## config.mk

```make
export PLATFORM = asap7
export DESIGN_NAME = taadda_sequencer
export DESIGN_NICKNAME = d
export VERILOG_FILES = /design/src/rtl/taadda_pkg.sv /design/src/rtl/taadda_alu.sv /design/src/rtl/taadda_sequencer.sv
export SDC_FILE = /design/constraint.sdc
export NUM_CORES = 1
export LEC_CHECK = 0
export BUFFER_PORTS_ARGS = -buffer_cell BUFx2_ASAP7_75t_R
export CORE_MARGIN = 1.5
export CORE_UTILIZATION = 55
export CORNER = TC
export CTS_CLUSTER_SIZE = 40
export DETAILED_ROUTE_END_ITERATION = 10
export PLACE_DENSITY = 0.77
export SLEW_MARGIN = 10
export SYNTH_ARGS = -nofsm -noshare
export SYNTH_HDL_FRONTEND = slang
export SYNTH_SLANG_ARGS = --single-unit
```

## constraint.sdc

```tcl
# times in ps, capacitances in fF
create_clock -name clk -period 1658 [get_ports clk]
set_input_delay 82.9 -clock clk [delete_from_list [all_inputs] [get_ports clk]]
set_output_delay 82.9 -clock clk [all_outputs]
set_load 1 [all_outputs]
```

## src/rtl/taadda_pkg.sv

```systemverilog
// Shared types and encodings for the taadda instruction sequencer.
package taadda_pkg;

  typedef enum logic [2:0] {
    ST_FETCH    = 3'd0,
    ST_WAIT     = 3'd1,
    ST_EXEC     = 3'd2,
    ST_OUT_WAIT = 3'd3,
    ST_HALT     = 3'd4
  } state_e;

  // Operand source codes (0-5 select r0-r5)
  localparam logic [2:0] SRC_PC  = 3'd6;
  localparam logic [2:0] SRC_IN  = 3'd7;

  // Destination codes (0-5 select r0-r5)
  localparam logic [2:0] DST_PC  = 3'd6;
  localparam logic [2:0] DST_OUT = 3'd7;

  // Opcode flag bit positions
  localparam int OP_IMM1_BIT = 7;
  localparam int OP_IMM2_BIT = 6;
  localparam int OP_JMP_BIT  = 5;

  // ALU operations (opcode bits [2:0] when not a jump)
  localparam logic [2:0] ALU_ADD  = 3'd0;
  localparam logic [2:0] ALU_SUB  = 3'd1;
  localparam logic [2:0] ALU_AND  = 3'd2;
  localparam logic [2:0] ALU_OR   = 3'd3;
  localparam logic [2:0] ALU_NOT  = 3'd4;
  localparam logic [2:0] ALU_NAND = 3'd5;
  localparam logic [2:0] ALU_NOR  = 3'd6;
  localparam logic [2:0] ALU_XOR  = 3'd7;

  // Jump conditions, unsigned compare of arg1 against arg2
  localparam logic [2:0] COND_EQ     = 3'd0;
  localparam logic [2:0] COND_NE     = 3'd1;
  localparam logic [2:0] COND_LT     = 3'd2;
  localparam logic [2:0] COND_LE     = 3'd3;
  localparam logic [2:0] COND_GT     = 3'd4;
  localparam logic [2:0] COND_GE     = 3'd5;
  localparam logic [2:0] COND_ALWAYS = 3'd6;
  localparam logic [2:0] COND_NEVER  = 3'd7;

  localparam logic [7:0] HALT_OPCODE = 8'hFF;

endpackage

```

## src/rtl/taadda_alu.sv

```systemverilog
// Combinational ALU and unsigned comparator shared by ALU and jump opcodes.
module taadda_alu
  import taadda_pkg::*;
(
  input  logic [7:0] a,
  input  logic [7:0] b,
  input  logic [2:0] op,
  output logic [7:0] result,
  output logic       cond_true
);

  // Arithmetic wraps modulo 256; the carry is simply dropped.
  always_comb begin
    result = 8'h00;
    case (op)
      ALU_ADD:  result = a + b;
      ALU_SUB:  result = a - b;
      ALU_AND:  result = a & b;
      ALU_OR:   result = a | b;
      ALU_NOT:  result = ~a;
      ALU_NAND: result = ~(a & b);
      ALU_NOR:  result = ~(a | b);
      ALU_XOR:  result = a ^ b;
    endcase
  end

  // Same op field read as a branch condition.
  always_comb begin
    cond_true = 1'b0;
    case (op)
      COND_EQ:     cond_true = (a == b);
      COND_NE:     cond_true = (a != b);
      COND_LT:     cond_true = (a <  b);
      COND_LE:     cond_true = (a <= b);
      COND_GT:     cond_true = (a >  b);
      COND_GE:     cond_true = (a >= b);
      COND_ALWAYS: cond_true = 1'b1;
      COND_NEVER:  cond_true = 1'b0;
    endcase
  end

endmodule

```

## src/rtl/taadda_sequencer.sv

```systemverilog
// Tiny fetch/execute sequencer: fetches 32-bit instructions, runs them through
// the ALU, and moves bytes between an external register file and I/O ports.
//
// Handshakes: a transfer happens on a rising edge where valid and ready are
// both high. Valid never waits for ready and, once raised, holds its data
// stable until the transfer. in_ready is only raised together with in_valid
// in the executing cycle, so it pulses exactly once per consumed byte.
module taadda_sequencer
  import taadda_pkg::*;
#(
  parameter int PC_STEP = 4
) (
  input  logic        clk,
  input  logic        rst,
  output logic        imem_req,
  output logic [7:0]  imem_addr,
  input  logic        imem_valid,
  input  logic [31:0] imem_data,
  output logic [2:0]  rf_rsel_a,
  output logic [2:0]  rf_rsel_b,
  input  logic [7:0]  rf_rdata_a,
  input  logic [7:0]  rf_rdata_b,
  output logic        rf_we,
  output logic [2:0]  rf_wsel,
  output logic [7:0]  rf_wdata,
  input  logic        in_valid,
  output logic        in_ready,
  input  logic [7:0]  in_data,
  output logic        out_valid,
  input  logic        out_ready,
  output logic [7:0]  out_data,
  output logic [7:0]  pc,
  output logic        halted,
  output state_e      state
);

  localparam logic [7:0] STEP = 8'(PC_STEP);

  logic [31:0] instr;
  logic [7:0]  opcode, arg1, arg2, dest;
  logic        imm1, imm2, is_jump, is_halt;
  logic [7:0]  opnd_a, opnd_b, alu_result, pc_inc;
  logic        cond_true, need_in, exec_go;

  assign opcode  = instr[7:0];
  assign arg1    = instr[15:8];
  assign arg2    = instr[23:16];
  assign dest    = instr[31:24];
  assign imm1    = opcode[OP_IMM1_BIT];
  assign imm2    = opcode[OP_IMM2_BIT];
  assign is_halt = (opcode == HALT_OPCODE);
  assign is_jump = opcode[OP_JMP_BIT];
  assign pc_inc  = pc + STEP;

  // Operand muxes: immediate, current pc, input byte, or register read data.
  always_comb begin
    opnd_a = rf_rdata_a;
    if (imm1)                      opnd_a = arg1;
    else if (arg1[2:0] == SRC_PC)  opnd_a = pc;
    else if (arg1[2:0] == SRC_IN)  opnd_a = in_data;
    opnd_b = rf_rdata_b;
    if (imm2)                      opnd_b = arg2;
    else if (arg2[2:0] == SRC_PC)  opnd_b = pc;
    else if (arg2[2:0] == SRC_IN)  opnd_b = in_data;
  end

  taadda_alu alu_i (
    .a         (opnd_a),
    .b         (opnd_b),
    .op        (opcode[2:0]),
    .result    (alu_result),
    .cond_true (cond_true)
  );

  // EXEC completes once any needed input byte is present; both operands
  // share the same byte when both name the input port.
  assign need_in  = !is_halt &&
                    ((!imm1 && arg1[2:0] == SRC_IN) || (!imm2 && arg2[2:0] == SRC_IN));
  assign exec_go  = (state == ST_EXEC) && (!need_in || in_valid);
  assign in_ready = exec_go && need_in;

  // Strobes decoded from state so they land in the FETCH/EXEC cycle itself;
  // imem_req is gated by rst so nothing is requested while held in reset.
  assign imem_req  = rst && (state == ST_FETCH);
  assign imem_addr = pc;
  assign rf_rsel_a = arg1[2:0];
  assign rf_rsel_b = arg2[2:0];
  assign rf_we     = exec_go && !is_halt && !is_jump && (dest[2:0] < DST_PC);
  assign rf_wsel   = dest[2:0];
  assign rf_wdata  = (state == ST_EXEC) ? alu_result : 8'h00;

  // Main sequencer FSM with registered pc, instruction and output port.
  always_ff @(posedge clk or negedge rst) begin
    if (!rst) begin
      state     <= ST_FETCH;
      pc        <= 8'h00;
      instr     <= 32'h0;
      out_valid <= 1'b0;
      out_data  <= 8'h00;
      halted    <= 1'b0;
    end else begin
      case (state)
        ST_FETCH: state <= ST_WAIT;
        ST_WAIT: begin
          if (imem_valid) begin
            instr <= imem_data;
            state <= ST_EXEC;
          end
        end
        ST_EXEC: begin
          if (is_halt) begin
            halted <= 1'b1;
            state  <= ST_HALT;
          end else if (exec_go) begin
            if (is_jump) begin
              pc    <= cond_true ? dest : pc_inc;
              state <= ST_FETCH;
            end else begin
              case (dest[2:0])
                DST_PC: begin
                  pc    <= alu_result;
                  state <= ST_FETCH;
                end
                DST_OUT: begin
                  out_valid <= 1'b1;
                  out_data  <= alu_result;
                  state     <= ST_OUT_WAIT;
                end
                default: begin
                  pc    <= pc_inc;
                  state <= ST_FETCH;
                end
              endcase
            end
          end
        end
        ST_OUT_WAIT: begin
          if (out_ready) begin
            out_valid <= 1'b0;
            pc        <= pc_inc;
            state     <= ST_FETCH;
          end
        end
        ST_HALT: state <= ST_HALT;
        default: state <= ST_FETCH;
      endcase
    end
  end

endmodule

```

## asap7_excerpts/config.mk

```make
# Some lines of asap7/config.mk
# The design's config.mk overrides what is set with ?=.
export DONT_USE_CELLS          = *x1p*_ASAP7* *xp*_ASAP7*
export DONT_USE_CELLS          += SDF* ICG*
export IO_PLACER_H             ?= M4
export IO_PLACER_V             ?= M5
export MIN_ROUTING_LAYER       ?= M2
export MIN_CLK_ROUTING_LAYER   ?= M4
export MAX_ROUTING_LAYER       ?= M7
```

## asap7_excerpts/tech.lef

```lef
# Some lines of asap7/lef/asap7_tech_1x_201209.lef
LAYER M2
  TYPE ROUTING ;
  DIRECTION HORIZONTAL ;
  WIDTH 0.018 ;
  PITCH 0.045 0.036 ;
END M2
LAYER M3
  TYPE ROUTING ;
  DIRECTION VERTICAL ;
  PITCH 0.036 ;
  WIDTH 0.018 ;
END M3
LAYER M4
  TYPE ROUTING ;
  DIRECTION HORIZONTAL ;
  PITCH 0.048 ;
  WIDTH 0.024 ;
END M4
LAYER M5
  TYPE ROUTING ;
  DIRECTION VERTICAL ;
  PITCH 0.048 ;
  WIDTH 0.024 ;
END M5
LAYER M6
  TYPE ROUTING ;
  DIRECTION HORIZONTAL ;
  PITCH 0.064 ;
  WIDTH 0.032 ;
END M6
LAYER M7
  TYPE ROUTING ;
  DIRECTION VERTICAL ;
  PITCH 0.064 ;
  WIDTH 0.032 ;
  TYPE ROUTING ;
  DIRECTION VERTICAL ;
END M7
# Some lines of asap7/lef/asap7sc7p5t_28_R_1x_220121a.lef
SITE asap7sc7p5t
  CLASS CORE ;
  SIZE 0.054 BY 0.270 ;
END asap7sc7p5t
```

## asap7_excerpts/setRC.tcl

```tcl
# Some lines of asap7/setRC.tcl
# kohm/um and fF/um, for estimates until the routed wires are extracted.
set_layer_rc -layer M2 -resistance 4.62311E-02 -capacitance 1.84542E-01
set_layer_rc -layer M3 -resistance 3.63251E-02 -capacitance 1.53955E-01
set_layer_rc -layer M4 -resistance 2.03083E-02 -capacitance 1.89434E-01
set_layer_rc -layer M5 -resistance 1.93005E-02 -capacitance 1.71593E-01
set_layer_rc -layer M6 -resistance 1.18619E-02 -capacitance 1.76146E-01
set_layer_rc -layer M7 -resistance 1.25311E-02 -capacitance 1.47030E-01
set_wire_rc -signal -resistance 3.23151E-02 -capacitance 1.73323E-01
set_wire_rc -clock -resistance 5.13971E-02 -capacitance 1.44549E-01
```

## asap7_excerpts/cells.lib

```liberty
/* An excerpt, not the whole library; the values are those that the flow read. It holds, for a
   selection of cell families, the type with the most instances after synthesis of the first run.
   Some cells of the worst setup path after layout of the first run are included. Delay tables are
   given for some arcs of that path, cut to the rows and columns near its slews and loads. Where
   several tables fit an arc's edges, the slowest sets its delay; tables that set no delay on this
   path are left out. Further tables are examples, with their first few index points only. All files
   have the units and conditions of the first. Everything else is left out. */
/* asap7/lib/NLDM/asap7sc7p5t_AO_RVT_TT_nldm_211120.lib.gz */
library (asap7sc7p5t_AO_RVT_TT_nldm_211120) {
  delay_model : table_lookup;
  capacitive_load_unit (1,ff);
  leakage_power_unit : "1pW";
  time_unit : "1ps";
  voltage_unit : "1V";
  input_threshold_pct_fall : 50;
  input_threshold_pct_rise : 50;
  nom_temperature : 25;
  nom_voltage : 0.7;
  output_threshold_pct_fall : 50;
  output_threshold_pct_rise : 50;
  slew_lower_threshold_pct_fall : 10;
  slew_lower_threshold_pct_rise : 10;
  slew_upper_threshold_pct_fall : 90;
  slew_upper_threshold_pct_rise : 90;
  operating_conditions (PVT_0P7V_25C) {
    process : 1;
    temperature : 25;
    voltage : 0.7;
  }
  lu_table_template (delay_template_7x7_x1) {
    variable_1 : input_net_transition;
    variable_2 : total_output_net_capacitance;
  }
  power_lut_template (power_template_7x7_x1) {
    variable_1 : input_transition_time;
    variable_2 : total_output_net_capacitance;
  }
  cell (AO21x1_ASAP7_75t_R) {
    area : 0.08748;
    leakage_power () {
      value : 121.333;
    }
    pin (Y) {
      direction : output;
      function : "(A1 * A2) + (B)";
      internal_power () {
        related_pin : "B";
        when : "(!A1 * !A2)";
        rise_power (power_template_7x7_x1) {
          index_1 ("5, 10, 20");
          index_2 ("0.72, 1.44");
          values ( \
            "0.101072, 0.105126", \
            "0.096912, 0.100737", \
            "0.092836, 0.0960597" \
          );
        }
      }
    }
    pin (A1) {
      direction : input;
      capacitance : 0.556025;
    }
    pin (A2) {
      direction : input;
      capacitance : 0.57002;
    }
    pin (B) {
      direction : input;
      capacitance : 0.570737;
    }
  }
  cell (AOI221x1_ASAP7_75t_R) {
    area : 0.20412;
    pin (Y) {
      direction : output;
      function : "(!A1 * !B1 * !C) + (!A1 * !B2 * !C) + (!A2 * !B1 * !C) + (!A2 * !B2 * !C)";
      timing () {
        related_pin : "A2";
        timing_sense : negative_unate;
        timing_type : combinational;
        when : "(A1 * B1 * !B2 * !C)";
        cell_rise (delay_template_7x7_x1) {
          index_1 ("10, 20");
          index_2 ("1.44, 2.88, 5.76");
          values ( \
            "20.0742, 28.4322, 45.0903", \
            "22.3926, 30.7628, 47.4459" \
          );
        }
      }
    }
    pin (A1) {
      direction : input;
      capacitance : 0.882277;
    }
    pin (A2) {
      direction : input;
      capacitance : 0.835462;
    }
    pin (B1) {
      direction : input;
      capacitance : 0.88196;
    }
    pin (B2) {
      direction : input;
      capacitance : 0.841105;
    }
    pin (C) {
      direction : input;
      capacitance : 0.869254;
    }
  }
}
/* asap7/lib/NLDM/asap7sc7p5t_INVBUF_RVT_TT_nldm_220122.lib.gz */
library (asap7sc7p5t_INVBUF_RVT_TT_nldm_211120) {
  lu_table_template (delay_template_7x7_x1) {
    variable_1 : input_net_transition;
    variable_2 : total_output_net_capacitance;
  }
  cell (BUFx2_ASAP7_75t_R) {
    area : 0.0729;
    leakage_power () {
      value : 136.426;
    }
    pin (Y) {
      direction : output;
      function : "A";
      timing () {
        related_pin : "A";
        timing_sense : positive_unate;
        timing_type : combinational;
        cell_fall (delay_template_7x7_x1) {
          index_1 ("10, 20, 40");
          index_2 ("1.44, 2.88");
          values ( \
            "20.1543, 23.2247", \
            "23.8343, 26.8191", \
            "30.2713, 33.4216" \
          );
        }
      }
    }
    pin (A) {
      direction : input;
      capacitance : 0.534279;
    }
  }
  cell (INVx1_ASAP7_75t_R) {
    area : 0.04374;
    leakage_power () {
      value : 51.1588;
    }
    pin (Y) {
      direction : output;
      function : "!A";
      timing () {
        related_pin : "A";
        timing_sense : negative_unate;
        timing_type : combinational;
        cell_fall (delay_template_7x7_x1) {
          index_1 ("10, 20, 40");
          index_2 ("0.72, 1.44");
          values ( \
            "7.71302, 10.1596", \
            "10.1061, 13.3743", \
            "13.269, 17.8226" \
          );
        }
      }
    }
    pin (A) {
      direction : input;
      capacitance : 0.619928;
    }
  }
}
/* asap7/lib/NLDM/asap7sc7p5t_SEQ_RVT_TT_nldm_220123.lib */
library (asap7sc7p5t_SEQ_RVT_TT_nldm_220123) {
  lu_table_template (delay_template_7x7) {
    variable_1 : input_net_transition;
    variable_2 : total_output_net_capacitance;
  }
  power_lut_template (passive_power_template_7x1) {
    variable_1 : input_transition_time;
  }
  cell (DFFASRHQNx1_ASAP7_75t_R) {
    area : 0.37908;
    leakage_power () {
      value : 288.555;
    }
    pin (QN) {
      direction : output;
      function : "IQN";
      timing () {
        related_pin : "CLK";
        timing_sense : non_unate;
        timing_type : rising_edge;
        cell_fall (delay_template_7x7) {
          index_1 ("20, 40, 80");
          index_2 ("5.76, 11.52, 23.04");
          values ( \
            "85.7377, 107.359, 146.133", \
            "91.4094, 113.046, 151.79", \
            "99.6339, 121.274, 160.028" \
          );
        }
      }
    }
    pin (CLK) {
      direction : input;
      capacitance : 0.462899;
      internal_power () {
        when : "(!D * !RESETN * !SETN * !QN)";
        rise_power (passive_power_template_7x1) {
          index_1 ("5, 10");
          values ( \
            "0.267014, 0.264108" \
          );
        }
      }
    }
    pin (D) {
      direction : input;
      capacitance : 0.561679;
    }
    pin (RESETN) {
      direction : input;
      capacitance : 0.73979;
    }
    pin (SETN) {
      direction : input;
      capacitance : 1.07945;
    }
    ff (IQN,IQNN) {
      clear : "!SETN";
      clocked_on : "CLK";
      next_state : "!D";
      preset : "!RESETN";
    }
  }
}
/* asap7/lib/NLDM/asap7sc7p5t_SIMPLE_RVT_TT_nldm_211120.lib.gz */
library (asap7sc7p5t_SIMPLE_RVT_TT_nldm_211120) {
  lu_table_template (delay_template_7x7_x1) {
    variable_1 : input_net_transition;
    variable_2 : total_output_net_capacitance;
  }
  cell (FAx1_ASAP7_75t_R) {
    area : 0.20412;
    pin (CON) {
      direction : output;
      function : "(!A * !B) + (!A * !CI) + (!B * !CI)";
    }
    pin (SN) {
      direction : output;
      function : "(A * B * !CI) + (A * !B * CI) + (!A * B * CI) + (!A * !B * !CI)";
      timing () {
        related_pin : "CON";
        timing_sense : negative_unate;
        timing_type : combinational_rise;
        when : "(!A * !B * CI)";
        cell_rise (delay_template_7x7_x1) {
          index_1 ("20, 40");
          index_2 ("0.72, 1.44");
          values ( \
            "16.4957, 20.8847", \
            "21.7195, 27.3014" \
          );
        }
      }
    }
    pin (A) {
      direction : input;
      capacitance : 1.82696;
    }
    pin (B) {
      direction : input;
      capacitance : 1.99671;
    }
    pin (CI) {
      direction : input;
      capacitance : 1.49446;
    }
  }
  cell (NOR2x1_ASAP7_75t_R) {
    area : 0.08748;
    leakage_power () {
      value : 82.0628;
    }
    pin (Y) {
      direction : output;
      function : "(!A * !B)";
      timing () {
        related_pin : "A";
        timing_sense : negative_unate;
        timing_type : combinational;
        cell_fall (delay_template_7x7_x1) {
          index_1 ("40, 80, 160");
          index_2 ("0.72, 1.44, 2.88");
          values ( \
            "18.1092, 21.9899, 28.065", \
            "24.4864, 29.4085, 37.7984", \
            "33.0952, 39.8485, 51.2644" \
          );
        }
      }
    }
    pin (A) {
      direction : input;
      capacitance : 1.00136;
    }
    pin (B) {
      direction : input;
      capacitance : 1.01718;
    }
  }
  cell (OR2x6_ASAP7_75t_R) {
    area : 0.17496;
    pin (Y) {
      direction : output;
      function : "(A) + (B)";
      timing () {
        related_pin : "B";
        timing_sense : positive_unate;
        timing_type : combinational;
        cell_fall (delay_template_7x7_x1) {
          index_1 ("40, 80");
          index_2 ("11.52, 23.04");
          values ( \
            "42.0863, 49.6706", \
            "49.9388, 57.7295" \
          );
        }
      }
    }
    pin (A) {
      direction : input;
      capacitance : 1.01676;
    }
    pin (B) {
      direction : input;
      capacitance : 1.00292;
    }
  }
}
```

The excerpt's cells in the synthesized netlist of the first run.
Cells by type: AO21x1 (count 68, area of all instances 5.949 um2); INVx1 (count 61, area of all instances 2.668 um2); DFFASRHQNx1 (count 53, area of all instances 20.091 um2); BUFx2 (count 51, area of all instances 3.718 um2); NOR2x1 (count 50, area of all instances 4.374 um2); FAx1 (count 7, area of all instances 1.429 um2); AOI221x1 (count 3, area of all instances 0.612 um2); OR2x6 (count 2, area of all instances 0.350 um2); types not in the excerpt (41) (count 304, area of all instances 35.779 um2); all cells (count 599, area of all instances 74.970 um2).

Slew, load and delay along the final worst setup path of the first run. Loads are pin plus wire capacitance. Wire resistance can move a delay away from a plain table lookup.

Path kind: reg-to-output. Clock arrival at the launching flip-flop: 61.1 ps.

Arc by arc: DFFASRHQNx1 (timing arc CLK to QN, transitions rise to fall, input wire delay 0.0 ps, input slew 32.9 ps, load 8.68 fF, cell delay 100.0 ps, output arrival 161.1 ps); OR2x6 (timing arc B to Y, transitions fall to fall, input wire delay 0.7 ps, input slew 78.7 ps, load 11.65 fF, cell delay 49.2 ps, output arrival 211.0 ps); OR3x1 (timing arc C to Y, transitions fall to fall, input wire delay 1.0 ps, input slew 24.3 ps, load 0.49 fF, cell delay 30.8 ps, output arrival 242.8 ps); AO32x1 (timing arc A2 to Y, transitions fall to fall, input wire delay 0.0 ps, input slew 12.2 ps, load 4.92 fF, cell delay 45.5 ps, output arrival 288.3 ps); INVx1 (timing arc A to Y, transitions fall to rise, input wire delay 1.0 ps, input slew 42.4 ps, load 2.65 fF, cell delay 27.6 ps, output arrival 316.9 ps); FAx1 (timing arc B to CON, transitions rise to fall, input wire delay 0.1 ps, input slew 33.1 ps, load 2.22 fF, cell delay 33.4 ps, output arrival 350.4 ps); MAJx2 (timing arc A to Y, transitions fall to fall, input wire delay 0.1 ps, input slew 46.5 ps, load 1.05 fF, cell delay 37.2 ps, output arrival 387.7 ps); MAJx2 (timing arc C to Y, transitions fall to fall, input wire delay 0.1 ps, input slew 13.3 ps, load 2.69 fF, cell delay 32.7 ps, output arrival 420.5 ps); MAJx2 (timing arc C to Y, transitions fall to fall, input wire delay 0.2 ps, input slew 17.8 ps, load 1.06 fF, cell delay 30.0 ps, output arrival 450.7 ps); MAJx2 (timing arc C to Y, transitions fall to fall, input wire delay 0.1 ps, input slew 12.9 ps, load 0.77 fF, cell delay 27.9 ps, output arrival 478.7 ps); INVx1 (timing arc A to Y, transitions fall to rise, input wire delay 0.1 ps, input slew 12.2 ps, load 1.60 fF, cell delay 13.0 ps, output arrival 491.7 ps); FAx1 (timing arc CI to CON, transitions rise to fall, input wire delay 0.1 ps, input slew 17.5 ps, load 1.01 fF, cell delay 19.8 ps, output arrival 511.7 ps); FAx1 (timing arc CON to SN, transitions fall to rise, input wire delay 0.0 ps, input slew 31.7 ps, load 0.70 fF, cell delay 19.4 ps, output arrival 531.1 ps); INVx1 (timing arc A to Y, transitions rise to fall, input wire delay 0.1 ps, input slew 37.9 ps, load 0.53 fF, cell delay 11.7 ps, output arrival 542.9 ps); AO32x1 (timing arc B2 to Y, transitions fall to fall, input wire delay 0.0 ps, input slew 12.3 ps, load 0.90 fF, cell delay 31.7 ps, output arrival 574.6 ps); AOI221x1 (timing arc A2 to Y, transitions fall to rise, input wire delay 0.1 ps, input slew 14.6 ps, load 3.04 fF, cell delay 30.3 ps, output arrival 604.9 ps); NOR2x1 (timing arc A to Y, transitions rise to fall, input wire delay 0.5 ps, input slew 68.2 ps, load 0.66 fF, cell delay 22.2 ps, output arrival 627.6 ps); BUFx2 (timing arc A to Y, transitions fall to fall, input wire delay 0.1 ps, input slew 21.6 ps, load 1.53 fF, cell delay 24.4 ps, output arrival 652.1 ps).

Data arrival time: 652.4 ps. Required time: 1575.1 ps. Slack: 922.7 ps.

==> impl_metrics.yaml, run 1 <==
status:
  outcome: "finished, final reports clean"
sta:
  rsz0062_at_grt: "false"
  fin_crit_ps: 735
  hold_violations: 0
  finalSetupTns_ps: 0
  fin_crit_sh_pct: 44.3
  slew_headroom_pct: 28.1
  fmax_mhz: 1360
  setup_viol: 0
  final_max_slew_viol_count: 0
  tightest_slew_ps: 230
  fin_worst_skew_ps: 5.89
  finalWorstSetupSlack_ps: 923
die:
  dieArea_um2: 215
  die_x_um: 14.7
  initial_core_util_pct: 56.9
  io_pins: 110
  die_y_um: 14.7
  rows: 42
  coreArea_um2: 132
clock_network:
  ctsHoldBuffers: 0
  cts_resized: 0
  clock_latency_ps: 62
  cts.sinks: 53
  cts_buffers: 5
  clk_pin_slew_worst_paths_ps: 33
  clockRootBuffer: "BUFx4"
  cts_setup_buffers: 0
  cts_max_path_buffers: 2
  htree_levels: 2
  tritoncts: "built"
routing:
  vias_per_cell: 7.63
  ant_nets: 0
  drt_first_pass_iters: 4
  routed_wirelength_mm: 1.78
  drt-wirelength-per-cell_um: 2.27
  drcViolationCount: 0
  vias: 5997
  drt_iter0_markers: 151
yosys:
  ys.flop_type: "DFFASRHQNx1"
  synth_warnings: 1
  synthXorXnorAreaFrac_pct: 4.73
  ys_async_sr_fraction_pct: 100
  synth_simple_gate_area_share_pct: 22.8
  ys_seq_area_share_pct: 26.8
  synth_compound_area_share_pct: 29.8
  netlist_instances: 599
  syn_area_um2: 75.0
  synth_area_per_cell_um2: 0.125
  synth_comb_area_leader: "compound AO/OA/AOI/OAI gates"
  synth_cell_types: 49
  ys_seq_elements: 53
  synthAdderAreaFrac_pct: 3.83
worst_setup_path:
  path_common_cell: "MAJx2"
  critical_path.cell_chain: "OR2x6, OR3x1, AO32x1, INVx1, FAx1, MAJx2, MAJx2, MAJx2, MAJx2, INVx1, FAx1, INVx1, AO32x1, AOI221x1, NOR2x1, BUFx2"
  r2r_start: "instr[18]"
  crit_path_end_kind: "output port"
  cp_data_required_time_ps: 1575
  startpoint_type: "flip-flop"
  worstSetupPathType: "flip-flop to output port"
  crit_arrival_ps: 652
  cp-startpoint: "instr[18]"
  critPathSlowestCell: "DFFASRHQNx1"
  crit_buf_inv: 4
  critical-path-top-delay-family: "adder cells"
  cp_slowest_stage_delay_ps: 100
  path_max_fanout: 12
global_routing:
  overflow: 0
  grt_pass1_vias: 5326
  grt_usage_pct: 9.89
  grt_max_degree: 65
  grt_pass1_wl_mm: 2.73
placement:
  placed_area_um2: 81.6
  dp_hpwl_mm: 1.41
  dp_slack_ps: 997
  port_buffers: 109
  gp_congestion: 0.580
worst_hold_path:
  hold_class: "primary input to flip-flop"
  hold_start: "imem_data[10]"
finish:
  final_core_util_pct: 62.7
  layout.nets: 769
  layout-drive-gt1-share_pct: 36.8
  diodes: 0
  fin_area_um2: 82.6
  syn_to_final_growth_pct: 10.1
run:
  maxCapViolCount: 0
## registers in the layout (all words and copies together), names as in the netlist
signal and cells:
instr 32, halted 1, out_valid 1, out_data 8
imem_addr 8, state 3
## through the flow
| step | hold slack (ps) | instances |
|---|---|---|
| 2_1_floorplan | 53.8 | 651 |
| 3_3_place_gp | 55.7 | 778 |
| 3_5_place_dp | 55.5 | 778 |
| 4_1_cts | 36.4 | 786 |
| 5_1_grt | 31.3 | 786 |
| 6_report | 35.6 | 786 |
## worst register-to-register path: stages, from the launching register on
cell	delay [ps]
DFFASRHQNx1	100
OR2x6	50
OR3x1	32
AO32x1	45
INVx1	29
FAx1	34
MAJx2	37
MAJx2	33
MAJx2	30
MAJx2	28
INVx1	13
FAx1	40
INVx1	12
AO32x1	25
AOI221x1	32
OA221x2	54
OA211x2	37
OAI22x1	15
## cells by family after synthesis
logic type / count (synthesis)
XOR/XNOR: 22
other: 1
AO/OA/AOI/OAI: 190
buffers and inverters: 132
flip-flops: 53
AND/OR/NAND/NOR: 183
adder cells (fa/ha/maj): 18
## layout by cell type (no fill, tap or decap), drive strengths merged
master,count
OA211,7
OR3,23
AO21,68
AND2,25
OA221,1
OR5,1
OA33,1
AO31,6
AO221,8
OR2,11
AO32,12
OAI22,4
AO22,5
FA,7
OA22,3
AOI21,11
OR4,5
XNOR2,15
AOI22,3
NAND3,2
AND4,7
INV,65
OA31,8
AND3,21
DFFASRHQN,53
XOR2,7
NAND2,33
AOI221,3
MAJ,11
OAI21,10
OA21,37
BUF,118
AO222,1
NOR3,5
AO33,1
NOR2,50
OA222,1
TIEHI,53
## layout make-up
| type | count | area, um2 |
|---|---|---|
| clock buffers | 7 | 0.787 |
| inverters | 64 | 2.86 |
| well taps | 84 | 2.45 |
| flip-flops and latches | 53 | 20.1 |
| clock inverters | 1 | 0.117 |
| repair buffers | 111 | 8.12 |
| multi-input cells | 413 | 45.8 |
| fillers | 716 | 49.1 |
| tie cells | 53 | 2.32 |
## synthesized netlist by cell type, drive strengths merged (2+ instances only)
master,n,area [um2]
NOR3,5,0.802
OR2,11,1.14
DFFASRHQN,53,20.1
AO221,8,1.17
AOI221,3,0.612
AOI22,3,0.437
NOR2,50,4.37
MAJ,11,1.44
AO32,12,1.40
AOI21,11,1.28
BUF,68,6.17
AO21,68,5.95
INV,64,2.86
XNOR2,15,2.42
OR4,5,0.510
OR3,23,2.01
FA,7,1.43
AND2,25,2.30
OA22,3,0.437
OAI21,10,1.17
AO31,6,1.40
OA21,37,3.78
NAND3,2,0.321
AND3,21,1.84
OAI22,4,0.583
AO22,5,0.656
NAND2,33,2.95
OA31,8,1.75
XOR2,7,1.12
OA211,7,0.816
AND4,7,0.729
## routing by layer
metal	track usage (%)	vias to the layer above	routed length (um)	share of wire, %
M1	-	2173	-	-
M2	21.8	3274	591	33
M3	20.5	465	900	50
M4	3.17	85	220	12
M5	2.48	0	72	4.0
M6	0	0	0	0
M7	0	-	0	0
## final timing paths
kind                                end  slack, ps  depth (start not counted)
setup / recovery            rf_wdata[6]        923                         16
hold / removal                instr[10]         36                          2
setup reg to reg           imem_addr[6]        992                         17
hold reg to reg                  halted         54                          1
max in group asynchronous     instr[13]       1558                          2
min in group asynchronous      state[0]         57                          2
Power of run 1 is left out: the tool's default activity adds up to more than one toggle a clock period on the data nets, which glitch-free logic cannot reach.
==> run 2, diff against run 1 <==
CORE_UTILIZATION = 52   (was 55)
clock period = 615 ps   (was 1658 ps; I/O delays follow)
==> run 2 against run 1 <==
  * Register-to-register slack got worse by 980 ps
  * First-iteration DRC count rose by 9.9%
  * Critical path depth rose by 1
  * Clock-buffer cell count did not move
  * Core utilization barely moved
  * Final area rose by 8.1%
==> impl_metrics.yaml, run 2 (synthesized netlist as in run 1, its figures left out) <==
routing:
  dr_wl_m3_um: 956
  m2_length_um: 592
  drt_iter0_markers: 166
  drcViolationCount: 0
  wl_m4_um: 201
  top_layer: "M5"
  vias_per_cell: 7.21
  vias: 6257
  ant_nets: 0
  drt_first_pass_iters: 4
  routed_wirelength_mm: 1.84
  drt-wirelength-per-cell_um: 2.12
worst_setup_path:
  critical_path.cell_chain: "BUFx6f, OA21x2, AO31x2, AO22x2, AND2x4, FAx1, MAJx2, MAJx2, MAJx2, MAJx2, INVx2, FAx1, XNOR2x2, AO221x1, AO21x2, AND2x2, BUFx3"
  path_common_cell: "MAJx2"
  cp_data_required_time_ps: 584
  crit_path_end_kind: "output port"
  critPathSlowestCell: "DFFASRHQNx1"
  crit_arrival_ps: 576
  cp_slowest_stage_delay_ps: 73
  worstSetupPathType: "flip-flop to output port"
  startpoint_type: "flip-flop"
  path_max_fanout: 3
clock_network:
  cts.sinks: 53
  clock_latency_ps: 61
  htree_levels: 2
  tritoncts: "built"
  cts_max_path_buffers: 2
  clk_pin_slew_worst_paths_ps: 31
  clockRootBuffer: "BUFx4"
  cts_buffers: 5
sta:
  fin_crit_sh_pct: 98.7
  setup_viol: 0
  finalSetupTns_ps: 0
  final_max_slew_viol_count: 0
  fmax_mhz: 1650
  rsz0062_at_grt: "true"
  slew_headroom_pct: 32.8
  hold_violations: 0
  fin_worst_skew_ps: 5.43
  fin_crit_ps: 607
  tightest_slew_ps: 215
finish:
  layout-drive-gt1-share_pct: 43.8
  largest_reg_flops: 32
  layout_common_cells: "BUFx2, AO21x1, INVx1"
  final_cells: 868
  layout.nets: 847
  syn_to_final_growth_pct: 19.1
  layout_commonest_cell: "BUFx2"
  diodes: 0
  largest-register: "instr"
die:
  initial_core_util_pct: 52.6
  rows: 44
  die_x_um: 15.0
  die_y_um: 15.0
  coreArea_um2: 142
  io_pins: 110
  dieArea_um2: 225
placement:
  gp_congestion: 0.595
  dp.cells: 809
  port_buffers: 109
  dp_hpwl_mm: 1.44
status:
  outcome: "finished, final reports clean"
global_routing:
  grt_usage_pct: 9.62
  grt_max_degree: 65
  grt_pass1_vias: 5640
  overflow: 0
  grt_pass1_wl_mm: 2.85
worst_hold_path:
  hold_class: "primary input to flip-flop"
run:
  maxCapViolCount: 0
-- run 2: cell types whose count changed in the layout (fill, tap and decap cells not counted), moves of 2 or more --
cell / delta
INVx1: -3
BUFx8: +2
BUFx3: +39
BUFx2: +37
INVx2: +3
-- run 2: critical path, delay by kind of cell, from the launching register on --
family / cells / cell delay (ps)
AOI/OAI and AO/OA: 5 / 133
xor gates and xnor gates: 1 / 40
adders and majority gates: 6 / 169
buffers and inverters: 3 / 54
DFF: 1 / 73
and+or+nand+nor: 2 / 45
-- run 2: layout make-up --
cell class	instances	area [um2]
timing repair buffer	189	14.4
multi-input combinational	413	46.0
clock buffer	7	0.860
tie	53	2.32
sequential	53	20.1
inverter	64	2.90
tap	88	2.57
fill	747	53.2
clock inverter	1	0.117
-- run 2: what timing repair did --
| action | in CTS | in global routing |
|---|---|---|
| endpoints found under the hold margin | 33 | 4 |
| resized for setup | 2 | 5 |
| pin swaps | 2 | 11 |
| hold buffers | 35 | 4 |
| gates cloned | 0 | 0 |
| endpoints found under the setup margin | 2 | 3 |
| setup buffers | 7 | 5 |
-- run 2: path summary, 6_finish.rpt --
check                           cells after the start  slack (ps)          start           end
worst max-delay path                               17           8      instr[17]   rf_wdata[7]
worst min-delay path                                3           1  imem_data[11]     instr[11]
worst max register to register                     19          14      instr[17]  imem_addr[6]
worst min register to register                      1          56         halted        halted
max in group asynchronous                           4         523            rst      instr[7]
min in group asynchronous                           4          16            rst      state[0]
-- run 2: through the flow --
stage                     util, %  setup slack [ps]  area (um2)  hold slack (ps)
after floorplan                 -              1.21        77.3             9.59
after global placement       59.1              15.9        84.1             28.4
after detailed placement     59.1              12.9        84.1             28.2
after CTS                    62.1              3.77        88.4             1.32
after global routing         62.7             -5.72        89.3            0.140
final                        62.7              7.88        89.3             1.44
-- run 2: metal layers --
| layer | track usage [%] | vias up |
|---|---|---|
| M6 | 0 | 0 |
| M3 | 21.1 | 497 |
| M2 | 20.2 | 3339 |
| M5 | 2.91 | 0 |
| M7 | 0 | - |
| M4 | 2.15 | 91 |
| M1 | - | 2330 |
Power of run 2 is left out for the same reason.
==> run 3, diff against run 2 <==
--- a/config.mk
+++ b/config.mk
@@ -6,4 +6,5 @@
 export NUM_CORES = 1
 export LEC_CHECK = 0
+export ABC_AREA = 0
 export BUFFER_PORTS_ARGS = -buffer_cell BUFx2_ASAP7_75t_R
 export CORE_MARGIN = 1.5
@@ -13,4 +14,5 @@
 export DETAILED_ROUTE_END_ITERATION = 10
 export PLACE_DENSITY = 0.77
+export SKIP_LAST_GASP = 1
 export SLEW_MARGIN = 10
 export SYNTH_ARGS = -nofsm -noshare
==> constraint.sdc (replaced) <==
# times in ps, capacitances in fF
create_clock -name clk -period 615 [get_ports clk]
set_input_delay 92.25 -clock clk [delete_from_list [all_inputs] [get_ports clk]]
set_output_delay 92.25 -clock clk [all_outputs]
set_load 1 [all_outputs]
==> run 3 against run 2 <==
  * The run now ends with setup timing unresolved
  * Maximum frequency decreased by 7.7%
  * Hold slack better by 44 ps
  * Global-route usage is 0.095 points higher
  * Critical path type unchanged
==> impl_metrics.yaml, run 3 (synthesized netlist as in run 1, its figures left out) <==
clock_network:
  clk_pin_slew_worst_paths_ps: 33
  tritoncts: "built"
  clockRootBuffer: "BUFx4"
  cts_max_path_buffers: 2
  clock_latency_ps: 62
  cts.sinks: 53
  cts_buffers: 5
  htree_levels: 2
finish:
  largest-register: "instr"
  layout_commonest_cell: "BUFx2"
  syn_to_final_growth_pct: 17.3
  fin_area_um2: 88.0
  layout.nets: 820
  layout_common_cells: "BUFx2, AO21x1, INVx1"
  largest_reg_flops: 32
  diodes: 0
  layout-drive-gt1-share_pct: 42.8
  final_core_util_pct: 61.8
worst_setup_path:
  critical-path-top-delay-family: "adder cells"
  crit_path_end_kind: "output port"
  cp_data_required_time_ps: 523
  crit_buf_inv: 3
  startpoint_type: "flip-flop"
  cp_slowest_stage_delay_ps: 77
  path_max_fanout: 3
  critPathSlowestCell: "DFFASRHQNx1"
  crit_arrival_ps: 565
  critical_path.cell_chain: "BUFx6f, OA21x2, AO31x2, AO22x2, AND2x4, FAx1, MAJx2, MAJx2, MAJx2, MAJx2, INVx2, FAx1, XNOR2x2, AO221x1, AO21x1, AND2x2, BUFx3"
  r2r_setup_slack_ps: 11
  path_common_cell: "MAJx2"
  worstSetupPathType: "flip-flop to output port"
sta:
  fin_worst_skew_ps: 6.06
  rsz0062_at_grt: "true"
  final_max_slew_viol_count: 0
  fin_crit_ps: 658
  tightest_slew_ps: 218
  fin_crit_sh_pct: 107
  fmax_mhz: 1520
  finalWorstSetupSlack_ps: -42.5
  hold_violations: 0
  slew_headroom_pct: 31.8
  setup_viol: 4
status:
  violations: "setup timing"
  outcome: "complete, but fails checks"
routing:
  drt_iter0_markers: 122
  vias_per_cell: 7.30
  top_layer: "M5"
  m2_length_um: 573
  drt-wirelength-per-cell_um: 2.17
  vias: 6136
  dr_wl_m3_um: 931
  ant_nets: 0
  wl_m4_um: 226
  routed_wirelength_mm: 1.83
  drcViolationCount: 0
  drt_first_pass_iters: 4
placement:
  placed_area_um2: 84.5
  port_buffers: 109
  dp_slack_ps: -2.26
  gp_congestion: 0.584
  dp_hpwl_mm: 1.43
global_routing:
  grt_max_degree: 65
  grt_usage_pct: 9.72
  grt_pass1_vias: 5575
  grt_pass1_wl_mm: 2.87
  overflow: 0
die:
  rows: 44
  coreArea_um2: 142
  dieArea_um2: 225
  io_pins: 110
  die_x_um: 15.0
  initial_core_util_pct: 52.6
  die_y_um: 15.0
run:
  maxCapViolCount: 0
worst_hold_path:
  hold_class: "primary input to flip-flop"
run 3: cell types whose count changed in the layout (fill, tap and decap cells not counted), sizes merged:
cell and delta:
BUF -28, CKINVDC +1
run 3: metrics by stage:
step	TNS [ps]	hold slack, ps	std cells
2_1_floorplan	0	53.8	651
3_3_place_gp	0	56.1	813
3_5_place_dp	-2.26	56.8	813
4_1_cts	-146	45.1	838
5_1_grt	-170	43.1	841
6_report	-101	45.0	841
run 3: area by class of cell:
class | instances | area (um2)
multi-input combinational | 413 | 46.1
sequential | 53 | 20.1
inverter | 64 | 2.93
fill | 740 | 54.5
tie | 53 | 2.32
timing repair buffer | 162 | 12.8
tap | 88 | 2.57
clock inverter | 2 | 0.394
clock buffer | 6 | 0.714
run 3: worst paths after layout:
check                                   start      endpoint  cells after the start
worst min-delay path            imem_data[12]     instr[12]                      2
worst max register to register      instr[10]  imem_addr[3]                     14
worst min register to register         halted        halted                      1
max in group asynchronous                 rst      instr[0]                      2
min in group asynchronous                 rst      instr[7]                      2
worst max-delay path                instr[18]   rf_wdata[7]                     17
run 3: per-layer routing:
| metal | track usage, % | vias up |
|---|---|---|
| M1 | - | 2276 |
| M2 | 21.0 | 3243 |
| M3 | 20.5 | 502 |
| M4 | 2.37 | 115 |
| M5 | 3.13 | 0 |
| M6 | 0 | 0 |
| M7 | 0 | - |
run 3: repair_timing:
action                                  CTS  global route
gates resized for setup                  16             5
pin swaps                                23            23
hold buffers                              0             0
endpoints found under the setup margin    4            10
setup buffers                            18             5
Power of run 3 is left out for the same reason.
